### src/rtl/mem_bus_ctrl.sv
// Bus cycle controller between the m6809 memory request port and the external
// asynchronous boot ROM / RAM: decodes, holds the bus for N wait cycles, acks.
module mem_bus_ctrl #(
    parameter logic [15:0] ROM_BASE = 16'hFFF0,
    parameter int unsigned ROM_WAIT = 1,
    parameter int unsigned RAM_WAIT = 2
) (
    input  logic        clk,
    input  logic        rst,
    input  logic        cpu_req,
    input  logic        cpu_we,
    input  logic [15:0] cpu_addr,
    input  logic [7:0]  cpu_wdata,
    output logic        cpu_ack,
    output logic [7:0]  cpu_rdata,
    output logic        cpu_err,
    output logic        rom_sel,
    output logic [3:0]  rom_a,
    input  logic [7:0]  rom_dout,
    output logic        ram_sel,
    output logic        ram_we,
    output logic [15:0] ram_a,
    output logic [7:0]  ram_din,
    input  logic [7:0]  ram_dout
);

    typedef enum logic [1:0] {
        IDLE,
        ROM_ACC,
        RAM_ACC,
        ERR
    } state_t;

    localparam logic [3:0] ROM_WAIT_C = 4'(ROM_WAIT);
    localparam logic [3:0] RAM_WAIT_C = 4'(RAM_WAIT);

    state_t      state_q;
    logic [3:0]  wait_cnt_q;
    logic        ack_q;
    logic        err_q;
    logic [7:0]  rdata_q;
    logic        rom_sel_q;
    logic [3:0]  rom_a_q;
    logic        ram_sel_q;
    logic        ram_we_q;
    logic [15:0] ram_a_q;
    logic [7:0]  ram_din_q;
    logic        rom_hit;

    assign rom_hit = (cpu_addr[15:4] == ROM_BASE[15:4]);

    // NOTE: all state uses non-blocking assignments so every register samples
    // the pre-edge values; blocking here would chain updates within one edge.
    always_ff @(posedge clk or posedge rst) begin
        if (rst) begin
            // NOTE: outputs are registers with async reset, so selects drop the
            // instant rst rises rather than at the next clock.
            state_q    <= IDLE;
            wait_cnt_q <= 4'd0;
            ack_q      <= 1'b0;
            err_q      <= 1'b0;
            rdata_q    <= 8'h00;
            rom_sel_q  <= 1'b0;
            rom_a_q    <= 4'd0;
            ram_sel_q  <= 1'b0;
            ram_we_q   <= 1'b0;
            ram_a_q    <= 16'h0000;
            ram_din_q  <= 8'h00;
        end else begin
            case (state_q)
                IDLE: begin
                    ack_q <= 1'b0;
                    err_q <= 1'b0;
                    // The ack cycle is spent in IDLE; a still-high req is not a new request yet.
                    if (cpu_req && !ack_q) begin
                        if (rom_hit && !cpu_we) begin
                            state_q    <= ROM_ACC;
                            rom_sel_q  <= 1'b1;
                            rom_a_q    <= cpu_addr[3:0];
                            wait_cnt_q <= ROM_WAIT_C;
                        end else if (rom_hit) begin
                            state_q <= ERR;
                        end else begin
                            state_q    <= RAM_ACC;
                            ram_sel_q  <= 1'b1;
                            ram_we_q   <= cpu_we;
                            ram_a_q    <= cpu_addr;
                            ram_din_q  <= cpu_wdata;
                            wait_cnt_q <= RAM_WAIT_C;
                        end
                    end
                end
                ROM_ACC: begin
                    if (wait_cnt_q == 4'd0) begin
                        rdata_q   <= rom_dout;
                        ack_q     <= 1'b1;
                        rom_sel_q <= 1'b0;
                        state_q   <= IDLE;
                    end else begin
                        wait_cnt_q <= wait_cnt_q - 4'd1;
                    end
                end
                RAM_ACC: begin
                    if (wait_cnt_q == 4'd0) begin
                        if (!ram_we_q) begin
                            rdata_q <= ram_dout;
                        end
                        ack_q     <= 1'b1;
                        ram_sel_q <= 1'b0;
                        ram_we_q  <= 1'b0;
                        state_q   <= IDLE;
                    end else begin
                        wait_cnt_q <= wait_cnt_q - 4'd1;
                    end
                end
                ERR: begin
                    ack_q   <= 1'b1;
                    err_q   <= 1'b1;
                    state_q <= IDLE;
                end
                default: state_q <= IDLE;
            endcase
        end
    end

    assign cpu_ack   = ack_q;
    assign cpu_err   = err_q;
    assign cpu_rdata = rdata_q;
    assign rom_sel   = rom_sel_q;
    assign rom_a     = rom_a_q;
    assign ram_sel   = ram_sel_q;
    assign ram_we    = ram_we_q;
    assign ram_a     = ram_a_q;
    assign ram_din   = ram_din_q;

endmodule

### config.mk
export PLATFORM = ihp-sg13g2
export DESIGN_NAME = mem_bus_ctrl
export DESIGN_NICKNAME = d
export VERILOG_FILES = /design/src/rtl/mem_bus_ctrl.sv
export SDC_FILE = /design/constraint.sdc
export NUM_CORES = 1
export LEC_CHECK = 0
export ABC_AREA = 0
export BUFFER_PORTS_ARGS = -buffer_cell sg13g2_buf_4
export CAP_MARGIN = 0
export CORE_MARGIN = 20
export CORE_UTILIZATION = 54
export DETAILED_ROUTE_END_ITERATION = 8
export GPL_TIMING_DRIVEN = 0
export PLACE_DENSITY = 0.87
export SLEW_MARGIN = 5
export SYNTH_ARGS = -nofsm -noshare
export SYNTH_HDL_FRONTEND = slang
export SYNTH_SLANG_ARGS = --single-unit
### constraint.sdc
create_clock -name clk -period 1.75 [get_ports clk]
set_input_delay 0.175 -clock clk [delete_from_list [all_inputs] [get_ports clk]]
set_output_delay 0.175 -clock clk [all_outputs]
set_load 0.005 [all_outputs]
==> impl_metrics.py <==
metrics = {
    "drt": {
        "drtPass1Iterations": 4,
        "finalWirelength_mm": 8.069,
        "vias": 1505,
        "vias_per_cell": 5.658,
        "wl_per_cell_um": 30.33,
        "first_iter_violations": 97,
        "drc": 0,
        "drtAntennaViolNets": 0,
    },
    "global_route": {
        "globalRoute.totalOverflow": 0,
        "grt_max_degree": 9,
        "antenna_found_initial": 0,
        "grtUsageTotal_pct": 7.299,
        "grt_pass1_wl_mm": 12.23,
        "grt_pass1_vias": 1633,
    },
    "timing": {
        "period_share_pct": 91.45,
        "final_critical_path_setup_slack_ps": 149.6,
        "max_slew.worst_pin.slew_ps": 389.3,
        "drv_fanout": 0,
        "relSlewSlack_pct": 84.47,
        "drv_slew": 0,
        "hold_viol": 0,
        "rsz0062_at_grt": "no",
        "post-route-min-period_ps": 1600,
        "finClkSkew_ps": 7.076,
        "max_freq_ghz": 0.6248,
        "setup_violations": 0,
    },
    "clocking": {
        "clock_latency_ps": 220,
        "ctsRootBufferMaster": "buf_4",
        "path_clk_slew_ps": 50,
        "ctsHoldBuffers": 0,
        "cts_max_path_buffers": 2,
        "tritoncts": "done",
        "cts_sinks": 47,
        "cts_buffers": 9,
        "h-tree-depth": 3,
    },
    "critical_path": {
        "cp_data_required_time_ps": 1860,
        "crit_arrival_ps": 1710,
        "crit_slowest_cell": "dfrbpq_1",
        "path_cells": "buf_8 -> buf_1 -> nor2_2 -> nand2_1 -> nor2_1 -> buf_8 -> buf_2 -> buf_16 -> buf_2 -> mux2_1",
        "cp-start-kind": "flip-flop",
        "r2r_slack_ps": 150,
        "critPathMaxFanout": 8,
        "max_stage_delay_ps": 190,
        "end_kind": "flip-flop",
        "worstReg2RegStart": "state_q[1]",
        "reg2reg_to": "ram_a[15]",
        "setup.worst_path.class": "flip-flop to flip-flop",
        "r2r_cells": 10,
    },
    "synth": {
        "netlist_area_um2": 3848,
        "syn_inst": 159,
        "postSynthAreaPerCell_um2": 24.20,
        "synth_seq_area_share_pct": 59.83,
        "ys_seq_elements": 47,
        "synth.distinct_cells": 26,
        "synth_warnings": 1,
        "syn_nets": 203,
    },
    "placement": {
        "io_buffers": 84,
        "gp_congestion": 0.5326,
        "dp_hpwl_mm": 6.682,
        "place_ws_ps": -97.92,
    },
    "power_and_ir_drop": {
        "p_total_mw": 4.013,
        "power.net_switching_uw": 867.7,
        "p_seq_share_pct": 55.2,
        "clkPwrFrac_pct": 10.5,
        "power_frac_comb_pct": 34.3,
        "ir_drop_v": 0.004198,
        "internal_power_mw": 3.145,
        "powerDensity_nw_per_um2": 756.4,
        "switching_share_pct": 21.62,
        "power.leakage_nw": 136.1,
    },
    "finish": {
        "final_common_cell": "buf_4",
        "final_nets": 311,
        "antenna_cells": 0,
        "drive_above_1_share_pct": 40.98,
        "area_delta_synth_final_pct": 37.86,
        "final_cell_mix": "95 x buf_4, 47 x dfrbpq_1, 44 x mux2_1",
    },
    "floorplan": {
        "ios": 85,
        "die_height_um": 124.4,
        "core_area_um2": 6668,
        "n_tap_cell": 0,
        "row_count": 21,
        "start_util_pct": 57.71,
        "die_w_um": 124.4,
        "die_area_um2": 15480,
    },
    "worst_hold_path": {
        "worstHoldStart": "cpu_addr[10]",
        "hp-class": "primary input to flip-flop",
        "min_delay_path_depth": 2,
        "worstHoldEndpoint": "ram_a[10]",
    },
    "run": {
        "maxCapViolCount": 0,
    },
    "status": {
        "status": "finished, final reports clean",
    },
}
==> critical path: cells and delay by family (launching register included) <==
family        cells  cell delay (ps)
buf+inv           6              730
flops             1              190
mux               1              190
simple gates      3              380
==> flip-flops by register name, indices dropped and copies added, names as in the netlist <==
register,flops
ram_din,8
ram_a,16
cpu_rdata,8
rom_a,4
cpu_ack,1
rom_sel,1
cpu_err,1
state_q,2
ram_we,1
wait_cnt_q,4
ram_sel,1
==> how the worst max path moves through the flow <==
stage / from / endpoint / slack [ps] / depth (start not counted)
4_1_cts: state_q[1] / ram_a[15] / 70 / 10
3_5_place_dp: state_q[1] / ram_a[15] / -100 / 10
2_1_floorplan: rst / cpu_ack / 550 / 1
5_1_grt: state_q[0] / ram_a[15] / 40 / 10
6_report: state_q[1] / ram_a[15] / 150 / 10
3_3_place_gp: rst / cpu_rdata[0] / 200 / 2
==> logic make-up after synthesis <==
| logic type | after synthesis | synth area share [%] |
|---|---|---|
| muxes | 44 | 20.75 |
| xor gates and xnor gates | 1 | 0.3772 |
| and+or+nand+nor | 34 | 8.581 |
| AOI/OAI and AO/OA | 22 | 5.795 |
| buffers and inverters | 11 | 4.668 |
| DFF | 47 | 59.83 |
==> final cells by class <==
type	instances	area [um2]
Timing Repair Buffer	97	1317
Sequential cell	47	2302
Inverter	3	16.33
Multi-Input combinational cell	101	1370
Clock inverter	1	5.443
Clock buffer	9	130.6
Buffer	8	163.3
Fill cell	258	1363
==> per-stage QoR <==
| step | hold WS (ps) | utilization [%] | cells | TNS, ps | area, um2 |
|---|---|---|---|---|---|
| final | 140.6 | 79.56 | 266 | 0 | 5305 |
| after detailed placement | 290.5 | 77.42 | 256 | -723.5 | 5162 |
| after CTS | 129.6 | 79.51 | 266 | 0 | 5302 |
| after global placement | 279.9 | 76.00 | 243 | 0 | 5068 |
| after floorplan | 273.8 | - | 159 | 0 | 3848 |
| after global routing | 113.1 | 79.56 | 266 | 0 | 5305 |
==> power groups by stage <==
stage / sequential (mW) / combinational [mW] / clock [mW]
6_report: 2.22 / 1.37 / 0.422
5_1_grt: 2.25 / 1.48 / 0.473
4_1_cts: 2.22 / 1.39 / 0.433
3_5_place_dp: 2.24 / 1.38 / 0
3_3_place_gp: 2.22 / 1.33 / 0
2_1_floorplan: 2.20 / 0.700 / 0
==> cell usage after synthesis <==
library cell / instances / area [um2]
a21o_1: 3 / 38.10
a21oi_1: 3 / 27.22
a221oi_1: 1 / 14.52
a22oi_1: 4 / 43.39
buf_16: 1 / 45.36
buf_2: 2 / 18.14
buf_4: 2 / 29.03
buf_8: 3 / 70.76
dfrbpq_1: 47 / 2302
inv_1: 3 / 16.33
mux2_1: 44 / 798.3
nand2_1: 6 / 43.55
nand2_2: 1 / 10.89
nand2b_1: 3 / 27.22
nand4_1: 4 / 43.55
nor2_1: 7 / 50.80
nor2b_1: 3 / 27.22
nor3_2: 1 / 16.33
nor4_1: 2 / 21.77
nor4_2: 1 / 21.77
o21ai_1: 11 / 99.79
or2_1: 3 / 27.22
or2_2: 1 / 10.89
or3_2: 1 / 14.52
or4_1: 1 / 14.52
xor2_1: 1 / 14.52
==> routing by layer <==
layer / vias to the layer above / GRT usage, % / wire, um / share of wire, %
Metal2: 653 / 20.29 / 4838 / 60
Metal3: 26 / 10.20 / 3108 / 39
Metal1: 826 / - / - / -
Metal4: 0 / 0 / 122 / 1.5
Metal5: - / 0 / 0 / 0
==> timing repair <==
action,4_1_cts,5_1_grt
setup endpoints to repair,8,8
resized for setup,2,1
setup buffers,0,0
Power figures use the tool's default switching activity.
